### config.mk
export PLATFORM = asap7
export DESIGN_NAME = alu_issue_stage
export DESIGN_NICKNAME = d
export VERILOG_FILES = /design/src/rtl/alu_issue_stage.sv
export SDC_FILE = /design/constraint.sdc
export NUM_CORES = 1
export LEC_CHECK = 0
export ABC_AREA = 1
export BUFFER_PORTS_ARGS = -buffer_cell BUFx2_ASAP7_75t_R
export CELL_PAD_IN_SITES_DETAIL_PLACEMENT = 1
export CELL_PAD_IN_SITES_GLOBAL_PLACEMENT = 1
export CORE_MARGIN = 1
export CORE_UTILIZATION = 42
export CORNER = WC
export CTS_CLUSTER_DIAMETER = 30
export DETAILED_ROUTE_END_ITERATION = 10
export GPL_ROUTABILITY_DRIVEN = 0
export PLACE_DENSITY = 0.95
export SETUP_SLACK_MARGIN = 50.0
export SYNTH_ARGS = -nofsm -noshare
export SYNTH_HDL_FRONTEND = slang
export SYNTH_SLANG_ARGS = --single-unit
### constraint.sdc
# times in ps, capacitances in fF
create_clock -name clk -period 720 [get_ports clk]
set_input_delay 72 -clock clk [delete_from_list [all_inputs] [get_ports clk]]
set_output_delay 72 -clock clk [all_outputs]
set_load 1 [all_outputs]
### src/rtl/alu_issue_stage.sv
// rtl/alu_issue_stage.sv - two-stage RISC-V ALU issue pipeline (decode/operands, then captured result)
// Optional branch support: define ALU_ISSUE_BRANCH_EN.
module alu_issue_stage (
  input  logic        clk,
  input  logic        rst,
  input  logic        in_valid_i,
  output logic        in_ready_o,
  input  logic [6:0]  opcode_i,
  input  logic [2:0]  funct3_i,
  input  logic [6:0]  funct7_i,
  input  logic [31:0] rs1_i,
  input  logic [31:0] rs2_i,
  input  logic [31:0] imm_i,
  output logic [3:0]  ALU_OP_o,
  output logic [31:0] ALU_RS1_o,
  output logic [31:0] ALU_RS2_o,
  input  logic [31:0] ALU_RD_i,
  input  logic        ALU_ZR_i,
  output logic        out_valid_o,
  input  logic        out_ready_i,
  output logic [31:0] result_o,
  output logic        branch_taken_o,
  output logic        illegal_o
);

  localparam logic [3:0] OP_AND = 4'b0000, OP_OR  = 4'b0001, OP_SUM = 4'b0010;
  localparam logic [3:0] OP_SLL = 4'b0100, OP_SRL = 4'b0101, OP_SRA = 4'b0111;
  localparam logic [3:0] OP_XOR = 4'b1000, OP_SUB = 4'b1010;
  localparam logic [3:0] OP_SLT = 4'b1110, OP_SLTU = 4'b1111;

  localparam logic [6:0] OPC_R = 7'b0110011, OPC_I = 7'b0010011;
  localparam logic [6:0] OPC_LOAD = 7'b0000011, OPC_STORE = 7'b0100011;

  logic        r_valid_a, r_illegal_a;
  logic [3:0]  r_op_a;
  logic [31:0] r_rs1_a, r_rs2_a;
  logic        r_valid_b, r_illegal_b, r_taken_b;
  logic [31:0] r_result_b;

  logic        w_adv_a, w_accept, w_alt;
  logic [3:0]  w_op;
  logic        w_use_imm, w_illegal;
  logic        w_taken_a;

  assign w_alt      = (funct7_i == 7'b0100000);
  assign w_adv_a    = r_valid_a && (!r_valid_b || out_ready_i);
  assign in_ready_o = !r_valid_a || w_adv_a;
  assign w_accept   = in_valid_i && in_ready_o;

`ifdef ALU_ISSUE_BRANCH_EN
  localparam logic [6:0] OPC_BRANCH = 7'b1100011;
  logic w_is_branch, r_is_branch_a, r_br_inv_a;
  // BNE/BLT/BLTU are taken when the zero flag is clear; the others when it is set.
  assign w_taken_a = r_is_branch_a && !r_illegal_a && (ALU_ZR_i ^ r_br_inv_a);
`else
  logic w_unused_zr;
  assign w_unused_zr = ALU_ZR_i;
  assign w_taken_a   = 1'b0;
`endif

  always_comb begin
    w_op      = OP_AND;
    w_use_imm = 1'b0;
    w_illegal = 1'b0;
`ifdef ALU_ISSUE_BRANCH_EN
    w_is_branch = 1'b0;
`endif
    case (opcode_i)
      OPC_R, OPC_I: begin
        w_use_imm = (opcode_i == OPC_I);
        if (!w_use_imm)
          w_illegal = !((funct7_i == 7'd0) || w_alt) ||
                      (w_alt && (funct3_i != 3'b000) && (funct3_i != 3'b101));
        else if (funct3_i == 3'b001)
          w_illegal = (funct7_i != 7'd0);
        else if (funct3_i == 3'b101)
          w_illegal = !((funct7_i == 7'd0) || w_alt);
        case (funct3_i)
          3'b000:  w_op = (w_alt && !w_use_imm) ? OP_SUB : OP_SUM;
          3'b001:  w_op = OP_SLL;
          3'b010:  w_op = OP_SLT;
          3'b011:  w_op = OP_SLTU;
          3'b100:  w_op = OP_XOR;
          3'b101:  w_op = w_alt ? OP_SRA : OP_SRL;
          3'b110:  w_op = OP_OR;
          default: w_op = OP_AND;
        endcase
      end
      OPC_LOAD, OPC_STORE: begin
        w_op      = OP_SUM;
        w_use_imm = 1'b1;
      end
`ifdef ALU_ISSUE_BRANCH_EN
      OPC_BRANCH: begin
        w_is_branch = 1'b1;
        case (funct3_i)
          3'b000, 3'b001: w_op = OP_SUB;
          3'b100, 3'b101: w_op = OP_SLT;
          3'b110, 3'b111: w_op = OP_SLTU;
          default:        w_illegal = 1'b1;
        endcase
      end
`endif
      default: w_illegal = 1'b1;
    endcase
  end

  always_ff @(posedge clk) begin
    if (rst) begin
      r_valid_a   <= 1'b0;
      r_illegal_a <= 1'b0;
      r_op_a      <= 4'd0;
      r_rs1_a     <= 32'd0;
      r_rs2_a     <= 32'd0;
`ifdef ALU_ISSUE_BRANCH_EN
      r_is_branch_a <= 1'b0;
      r_br_inv_a    <= 1'b0;
`endif
    end else if (w_accept) begin
      // Illegal entries carry zeroed operands so the ALU sees an idle AND.
      r_valid_a   <= 1'b1;
      r_illegal_a <= w_illegal;
      r_op_a      <= w_illegal ? OP_AND : w_op;
      r_rs1_a     <= w_illegal ? 32'd0 : rs1_i;
      r_rs2_a     <= w_illegal ? 32'd0 : (w_use_imm ? imm_i : rs2_i);
`ifdef ALU_ISSUE_BRANCH_EN
      r_is_branch_a <= w_is_branch;
      r_br_inv_a    <= funct3_i[2] ^ funct3_i[0];
`endif
    end else if (w_adv_a) begin
      r_valid_a <= 1'b0;
    end
  end

  always_ff @(posedge clk) begin
    if (rst) begin
      r_valid_b   <= 1'b0;
      r_illegal_b <= 1'b0;
      r_taken_b   <= 1'b0;
      r_result_b  <= 32'd0;
    end else if (w_adv_a) begin
      r_valid_b   <= 1'b1;
      r_illegal_b <= r_illegal_a;
      r_taken_b   <= w_taken_a;
`ifdef ALU_ISSUE_BRANCH_EN
      r_result_b  <= (r_illegal_a || r_is_branch_a) ? 32'd0 : ALU_RD_i;
`else
      r_result_b  <= r_illegal_a ? 32'd0 : ALU_RD_i;
`endif
    end else if (out_ready_i) begin
      r_valid_b <= 1'b0;
    end
  end

  assign ALU_OP_o       = r_valid_a ? r_op_a  : 4'd0;
  assign ALU_RS1_o      = r_valid_a ? r_rs1_a : 32'd0;
  assign ALU_RS2_o      = r_valid_a ? r_rs2_a : 32'd0;
  assign out_valid_o    = r_valid_b;
  assign result_o       = r_result_b;
  assign branch_taken_o = r_taken_b;
  assign illegal_o      = r_illegal_b;

endmodule

==> qor.txt, run 1 <==
share of the synthesized area in the top cell type - 33.6%
Die X - 16.7 um
syn nets - 863
Reg2Reg Setup Slack - 180 ps
Clock transition at path regs - 48 ps
GRT overflow - 0
Final Cycle Share - 80.1%
critical path's top delay family - buffers and inverters
Seq cells post-synth - 104
Fin Hold WS - 8.66 ps
post-detail-place hpwl - 1.73 mm
global-route wire length before repair - 3.58 mm
final net count - 1068
most frequent cells in the layout - 277 x BUFx2, 103 x DFFHQNx1, 91 x AO21x1, 78 x NOR2x1, 73 x AOI21x1
Netlist cell types - 24
GRT M2 Usage - 20.9%
most common cell after layout, fill and taps aside - BUFx2
CP arrival - 505 ps
via count - 7098
Final Hold Viols - 0
Tmin final - 577 ps
antenna-violating nets left - 0
grt M3 use - 19.8%
Max Cap Viol - 0
n_diodes - 0
DR WL/cell - 2.26 um
CP max FO - 45
Clock Path Buffers - 2
DR iter-0 viols - 99
Routed WL - 2.33 mm
Tot GR Track Use - 9.84%
Tightest Hold Check Type - input port to flop
P&R area growth vs syn - 21.5%
TritonCTS clock tree - built
Max Freq - 1.73 GHz
Levels on crit path - 4
Post-CTS Setup Bufs - 0
crit path capture type - output pin
Fin Setup TNS - 0 ps
Starting Density - 42.4%
Final Max Slew Viols - 0
Synth area leader - DFFHQNx1
share of cells above drive strength 1 - 39.4%
Worst EP required - 648 ps
Slew HR - 19.7%
post-CTS resize count - 0
DRC violations left - 0
Sink Count - 104
CTS HTree Levels - 3
TritonCTS buffer count - 9
post-synthesis sequential area ratio - 33.6%
FF-to-FF path depth - 6
unrepaired setup endpoints after global routing - no
Hold Path Sink - r_rs1_a[29]
Buffers on Ports - 251
M4 GRT Util - 3.35%
die area - 278 um^2
LEAKAGE - 1300 nW
Die Ht - 16.7 um
row count - 54
crit-path cells - INVx1 -> AND2x2 -> INVx2 -> BUFx2
YS warnings - 1
CP Launch Type - flop
Worst VDD drop - 0.000907 V
clk root buf - BUFx4
worst-margin pin slew - 257 ps
via count of the first global-routing pass - 7014
Ports - 254
Syn Area/Cell - 0.127 um^2
critical path type - flop to output pin
HP Start - rs1_i[29]
r2r endpoint - r_rs2_a[13]
RR Startpoint - r_valid_a
Critical-path top delay cell - DFFHQNx3
P per Cell Area - 2580 nW/um^2
Buf/Inv on CP - 3
largest net degree at the start of global routing - 56
Synth Instances - 713
Most Used Layer, Global Route - M2
Worst-Skew Late Latency - 96 ps
Max stage delay on crit path - 148 ps
status - finished, final reports clean
Post-Route Skew - 6.51 ps
post-synthesis cell area - 90.4 um^2
final setup fails - 0
via/cell ratio - 6.88
core area - 213 um^2
total iterations of the first detailed-routing run - 3
synth top area cells - DFFHQNx1 34%, NAND3x1 11%, AOI21x1 9.4%, AO21x1 8.8%, NOR2x1 7.6%
Hold Path Cell Cnt - 3
-- worst reg2reg max path, delay by kind of cell, from the launching register on --
kind / cells / stage delay (ps)
buf+inv: 2 / 158
flops: 1 / 148
simple gates: 2 / 120
compound gates: 2 / 92
-- state kept, by name, summed over array words and instances (netlist names) --
register and cells:
result_o 32, illegal_o 1, r_illegal_a 1, out_valid_o 1, r_valid_a 1, r_rs2_a 32, r_op_a 4, r_rs1_a 32
-- worst max path at each step --
stage,startpoint,endpoint
floorplan,funct3_i[2],r_rs2_a[10]
global placement,opcode_i[0],r_rs1_a[31]
detailed placement,opcode_i[0],r_rs2_a[24]
CTS,r_valid_a,in_ready_o
global route,r_valid_a,in_ready_o
finish,r_valid_a,in_ready_o
-- cell usage after synthesis --
library cell and number:
BUFx12f 1, AO21x1 91, AND3x1 19, NAND3x1 64
NOR2x1 78, MAJx2 1, NAND2x1 26, BUFx6f 4
BUFx3 6, AOI21x1 73, OA21x2 19, INVx1 55
NOR2x2 4, AND2x2 16, OR3x1 1, OAI21x1 35
NOR3x1 4, BUFx2 74, DFFHQNx1 104, OA211x2 21
BUFx4 2, BUFx5 2, TIELOx1 1, AO22x1 12
-- report_power, final --
part	internal [W]	leakage [nW]	switching [W]	total, W
clock	0.0000380	40.3	0.0000512	0.0000893
combinational	0.0000231	991	0.0000281	0.0000522
sequential	0.000139	273	0.00000282	0.000142
total	0.000200	1300	0.0000822	0.000284
-- final cells by class --
type / instances / area (um^2)
Clock buffer: 11 / 1.56
Clock inverter: 5 / 0.962
Fill cell: 1522 / 104
Inverter: 55 / 2.45
Multi-Input combinational cell: 464 / 50.4
Sequential cell: 104 / 30.4
Tap cell: 108 / 3.15
Tie cell: 1 / 0.0437
Timing Repair Buffer: 283 / 20.9
-- cell families after synthesis --
logic type                 synth area share [%]
and+or+nand+nor                            26.3
DFF                                        33.6
AOI/OAI and AO/OA                          29.3
other                                    0.0484
buffers and inverters                      10.6
adders and majority gates                 0.145
-- through the flow --
| stage | instance area [um^2] | total power, W | utilization, % | std cells | setup WS (ps) |
|---|---|---|---|---|---|
| 5_1_grt | 110 | 0.000292 | 51.5 | 1031 | 113 |
| 4_1_cts | 108 | 0.000284 | 50.8 | 1012 | 132 |
| 3_3_place_gp | 106 | 0.000198 | 49.6 | 996 | 177 |
| 6_report | 110 | 0.000284 | 51.5 | 1031 | 143 |
| 3_5_place_dp | 106 | 0.000199 | 49.6 | 996 | 167 |
| 2_1_floorplan | 90.4 | 0.000183 | - | 713 | 338 |
-- what timing repair did --
item / CTS / global route
endpoints found under the setup margin: 0 / 0
hold buffers: 0 / 19
hold endpoints to repair: 0 / 19
-- metal layers --
layer / vias to the layer above / wire length [um] / part of all wire, %
M7: - / 0 / 0
M3: 421 / 1120 / 48
M5: 0 / 140 / 6.0
M2: 3744 / 861 / 37
M1: 2779 / - / -
M4: 154 / 207 / 8.9
M6: 0 / 0 / 0
No activity file was read; power rests on OpenSTA's default activity.
==> run 2, diff against run 1 <==
--- a/config.mk
+++ b/config.mk
@@ -10,12 +10,12 @@
 export CELL_PAD_IN_SITES_DETAIL_PLACEMENT = 1
 export CELL_PAD_IN_SITES_GLOBAL_PLACEMENT = 1
 export CORE_MARGIN = 1
-export CORE_UTILIZATION = 42
+export CORE_UTILIZATION = 39
 export CORNER = WC
 export CTS_CLUSTER_DIAMETER = 30
 export DETAILED_ROUTE_END_ITERATION = 10
 export GPL_ROUTABILITY_DRIVEN = 0
-export PLACE_DENSITY = 0.95
+export PLACE_DENSITY = 0.93
 export SETUP_SLACK_MARGIN = 50.0
 export SYNTH_ARGS = -nofsm -noshare
 export SYNTH_HDL_FRONTEND = slang
==> constraint.sdc (replaced) <==
# times in ps, capacitances in fF
create_clock -name clk -period 535 [get_ports clk]
set_input_delay 53.5 -clock clk [delete_from_list [all_inputs] [get_ports clk]]
set_output_delay 53.5 -clock clk [all_outputs]
set_load 1 [all_outputs]
==> run 2 against run 1 <==
  * Die area increased by 6.8%
  * Combinational power increased by 45%
  * Core utilization decreased by 2.1 points
  * Clock skew increased by 1.1 ps
  * Critical endpoint is now ALU_OP_o[2]
==> qor.txt, run 2 (same netlist as run 1, synthesis figures left out) <==
critical path's top delay family - buffers and inverters
Final Hold Viols - 0
final setup fails - 0
via/cell ratio - 6.74
Worst VDD drop - 0.00142 V
TritonCTS clock tree - built
multi-input logic area - 50.4 um^2
Clock transition at path regs - 51 ps
most common cell after layout, fill and taps aside - BUFx2
Die Ht - 17.2 um
fillers - 1617
Fin Setup TNS - 0 ps
Max Cap Viol - 0
Post-Route Skew - 7.62 ps
Reg area - 30.4 um^2
post-detail-place hpwl - 1.74 mm
r2r endpoint - r_op_a[1]
P per Cell Area - 3340 nW/um^2
Routed WL - 2.51 mm
Tmin final - 479 ps
Levels on crit path - 3
total iterations of the first detailed-routing run - 3
most frequent cells in the layout - 315 x BUFx2, 103 x DFFHQNx1, 91 x AO21x1, 78 x NOR2x1, 73 x AOI21x1
Slew HR - 22.9%
CP arrival - 426 ps
clk root buf - BUFx4
row count - 56
worst-margin pin slew - 247 ps
LEAKAGE - 1360 nW
Fin Hold WS - 4.78 ps
CP max FO - 68
Die X - 17.2 um
fin util - 49.4%
GRT overflow - 0
global-route wire length before repair - 3.79 mm
Sink Count - 104
DR iter-0 viols - 156
Final Max Slew Viols - 0
Worst EP required - 482 ps
TritonCTS buffer count - 9
RR Startpoint - r_valid_a
final net count - 1110
worst setup path end - ALU_OP_o[2]
Max stage delay on crit path - 106 ps
CTS HTree Levels - 3
Reg2Reg Setup Slack - 102 ps
Clock Path Buffers - 2
Buf/Inv on CP - 2
antenna-violating nets left - 0
Starting Density - 39.4%
status - finished, final reports clean
die area - 297 um^2
Hold Path Cell Cnt - 4
DR WL/cell - 2.33 um
n_diodes - 0
Tightest Hold Check Type - input port to flop
Ports - 254
Max Freq - 2.09 GHz
DRC violations left - 0
share of cells above drive strength 1 - 42.0%
Final Cycle Share - 89.6%
Critical-path top delay cell - DFFHQNx3
largest net degree at the start of global routing - 69
P&R area growth vs syn - 25.4%
Worst-Skew Late Latency - 99 ps
crit path capture type - output pin
FF-to-FF path depth - 7
via count of the first global-routing pass - 7271
critical path type - flop to output pin
Tot GR Track Use - 9.92%
unrepaired setup endpoints after global routing - no
Buffers on Ports - 251
via count - 7248
crit path from - r_valid_a
core area - 229 um^2
crit-path cells - BUFx10 -> NOR2x1 -> BUFx2
CP Launch Type - flop
[run 2: area by class of cell]
type | count | area share, %
Tie cell | 1 | 0.0386
Clock buffer | 11 | 1.30
Timing Repair Buffer | 325 | 21.4
Clock inverter | 4 | 0.952
Sequential cell | 104 | 26.8
Inverter | 55 | 2.16
Tap cell | 112 | 2.88
Multi-Input combinational cell | 464 | 44.5
[run 2: worst register-to-register path, stage by stage (launching register included)]
cell      delay, ps
DFFHQNx3        122
INVx1            26
AND2x2           45
NOR2x2           24
INVx1           105
AOI21x1          57
NAND2x1          31
AOI21x1          18
[run 2: per-stage QoR]
stage / total power [W] / instance area, um^2 / setup WS, ps / std cells
after floorplan: 0.000246 / 90.4 / 160 / 713
after global placement: 0.000267 / 106 / 75.9 / 1004
after detailed placement: 0.000268 / 106 / 71.9 / 1004
after CTS: 0.000380 / 112 / 53.2 / 1060
after global routing: 0.000390 / 113 / 40.0 / 1076
final: 0.000379 / 113 / 55.7 / 1076
[run 2: worst min path at each step]
stage / end / from
after floorplan: r_rs1_a[29] / rs1_i[29]
after global placement: r_rs1_a[28] / r_rs1_a[28]
after detailed placement: r_rs2_a[5] / r_rs2_a[5]
after CTS: result_o[9] / ALU_RD_i[9]
after global routing: r_rs2_a[3] / rs2_i[3]
final: r_rs2_a[14] / imm_i[14]
[run 2: power by group]
part | internal [W] | switching [W]
combinational | 0.0000340 | 0.0000408
clock | 0.0000463 | 0.0000666
sequential | 0.000187 | 0.00000256
[run 2: metal layers]
layer	up-vias	global-route usage, %	wire, um
M7	-	0	0
M6	0	0	0
M5	0	4.10	148
M4	167	2.89	187
M3	400	21.0	1290
M2	3819	20.3	885
M1	2862	-	-
[run 2: repair_timing]
| item | 4_1_cts | 5_1_grt |
|---|---|---|
| resized for setup | 4 | 5 |
| setup endpoints to repair | 1 | 49 |
| hold buffers | 41 | 15 |
| setup buffers | 0 | 1 |
| hold endpoints to repair | 40 | 12 |
==> run 3, diff against run 2 <==
--- a/config.mk
+++ b/config.mk
@@ -10,12 +10,12 @@
 export CELL_PAD_IN_SITES_DETAIL_PLACEMENT = 1
 export CELL_PAD_IN_SITES_GLOBAL_PLACEMENT = 1
 export CORE_MARGIN = 1
-export CORE_UTILIZATION = 39
+export CORE_UTILIZATION = 42
 export CORNER = WC
 export CTS_CLUSTER_DIAMETER = 30
 export DETAILED_ROUTE_END_ITERATION = 10
 export GPL_ROUTABILITY_DRIVEN = 0
-export PLACE_DENSITY = 0.93
+export PLACE_DENSITY = 0.95
 export SETUP_SLACK_MARGIN = 50.0
 export SYNTH_ARGS = -nofsm -noshare
 export SYNTH_HDL_FRONTEND = slang
==> constraint.sdc (replaced) <==
# times in ps, capacitances in fF
create_clock -name clk -period 580 [get_ports clk]
set_input_delay 87 -clock clk [delete_from_list [all_inputs] [get_ports clk]]
set_output_delay 87 -clock clk [all_outputs]
set_load 1 [all_outputs]
==> run 3 against run 2 <==
  * Critical path depth unchanged
  * Via count decreased by 3.7%
  * Clock power down 12%
  * Global-route usage grew 0.083 points
  * Largest power group unchanged
  * Critical endpoint is now ALU_RS1_o[15]
  * Critical path type unchanged
==> qor.txt, run 3 (same netlist as run 1, synthesis figures left out) <==
CTS HTree Levels - 3
die area - 278 um^2
Sink Count - 104
Clock Path Buffers - 2
Die Ht - 16.7 um
Final Hold Viols - 0
worst-margin pin slew - 252 ps
fillers - 1526
Critical-path top delay cell - DFFHQNx3
FF-to-FF path depth - 7
CP max FO - 52
GRT overflow - 0
final setup fails - 0
Levels on crit path - 3
via count - 6979
row count - 54
Max Cap Viol - 0
DRC violations left - 0
Final Max Slew Viols - 0
DR iter-0 viols - 119
Fin Setup TNS - 0 ps
Total Power - 0.000339 W
post-detail-place hpwl - 1.75 mm
antenna-violating nets left - 0
global-route wire length before repair - 3.64 mm
Hold-fix buffers, CTS - 0
routed length on M2 - 856 um
Tot GR Track Use - 10.0%
Clock transition at path regs - 56 ps
Tmin final - 499 ps
total iterations of the first detailed-routing run - 4
WL M3 - 1.09 mm
fin util - 51.2%
share of cells above drive strength 1 - 38.6%
Routed WL - 2.30 mm
DP Area - 107 um^2
Die X - 16.7 um
DR WL/cell - 2.25 um
Buf/Inv on CP - 2
Max Freq - 2.00 GHz
via/cell ratio - 6.85
critical path type - flop to output pin
crit path capture type - output pin
n_diodes - 0
M4 WL - 215 um
Max stage delay on crit path - 110 ps
Worst-Skew Late Latency - 102 ps
Post-Route Skew - 7.88 ps
status - finished, final reports clean
Post-CTS Setup Bufs - 0
P per Cell Area - 3110 nW/um^2
Hold Path Cell Cnt - 3
via count of the first global-routing pass - 7018
most frequent cells in the layout - 262 x BUFx2, 103 x DFFHQNx1, 91 x AO21x1, 78 x NOR2x1, 73 x AOI21x1
P&R area growth vs syn - 20.8%
critical path's top delay family - buffers and inverters
CP Launch Type - flop
Tightest Hold Check Type - input port to flop
clk root buf - BUFx4
core area - 213 um^2
fin area - 109 um^2
Worst EP required - 493 ps
largest net degree at the start of global routing - 53
Slew HR - 21.3%
Ports - 254
Final Cycle Share - 86.1%
Starting Density - 42.4%
most common cell after layout, fill and taps aside - BUFx2
TritonCTS clock tree - built
Worst VDD drop - 0.00120 V
CP arrival - 412 ps
TritonCTS buffer count - 9
Buffers on Ports - 251
crit-path cells - BUFx6f -> NOR2x1 -> BUFx2
final net count - 1056
unrepaired setup endpoints after global routing - no
LEAKAGE - 1300 nW
==> run 3: changes by cell type in the layout (fill, tap and decap cells not counted), sizes merged <==
cell and change:
BUF -55, INV +1, CKINVDC +1
==> run 3: layout make-up <==
| type | instances | area [um^2] | area share (%) |
|---|---|---|---|
| Clock buffer | 10 | 1.04 | 0.948 |
| Clock inverter | 6 | 1.56 | 1.43 |
| Inverter | 55 | 2.45 | 2.24 |
| Multi-Input combinational cell | 464 | 50.4 | 46.2 |
| Sequential cell | 104 | 30.4 | 27.8 |
| Tap cell | 108 | 3.15 | 2.89 |
| Tie cell | 1 | 0.0437 | 0.0401 |
| Timing Repair Buffer | 271 | 20.2 | 18.5 |
==> run 3: stage by stage <==
step | hold slack, ps | setup slack, ps | cells
after floorplan | 96.7 | 183 | 713
after global placement | 98.8 | 89.2 | 1003
after detailed placement | 100 | 79.0 | 1003
after CTS | 12.3 | 62.7 | 1019
after global routing | 7.69 | 67.4 | 1019
final | 14.8 | 80.9 | 1019
==> run 3: routing by layer <==
metal  global-route usage, %  share of wire (%)  up-vias
M5                      3.75                5.9        0
M1                         -                  -     2755
M2                      21.6                 37     3671
M6                         0                  0        0
M3                      19.6                 47      402
M4                      3.98                9.4      151
M7                         0                  0        -
==> run 3: worst paths after layout <==
| kind | startpoint | to | slack (ps) |
|---|---|---|---|
| max | r_valid_a | ALU_RS1_o[15] | 81 |
| min | rs1_i[2] | r_rs1_a[2] | 15 |
| max reg2reg | r_valid_a | r_op_a[1] | 125 |
| min reg2reg | r_rs1_a[24] | r_rs1_a[24] | 99 |
==> run 3: power by group <==
| part | switching (W) | total (W) | internal [W] |
|---|---|---|---|
| sequential | 0.00000237 | 0.000175 | 0.000173 |
| clock | 0.0000669 | 0.0000998 | 0.0000328 |
| combinational | 0.0000359 | 0.0000645 | 0.0000276 |
| total | 0.000105 | 0.000339 | 0.000233 |
==> run 3: worst register-to-register path: cells and delay by family, from the launching register on <==
kind | cells | stage delay, ps
buffers and inverters | 2 | 143
DFF | 1 | 126
and+or+nand+nor | 3 | 110
AOI/OAI and AO/OA | 2 | 71
==> run 3: repair_timing <==
action	4_1_cts	5_1_grt
resized for setup	0	1
setup endpoints to repair	0	8
endpoints found under the hold margin	0	0
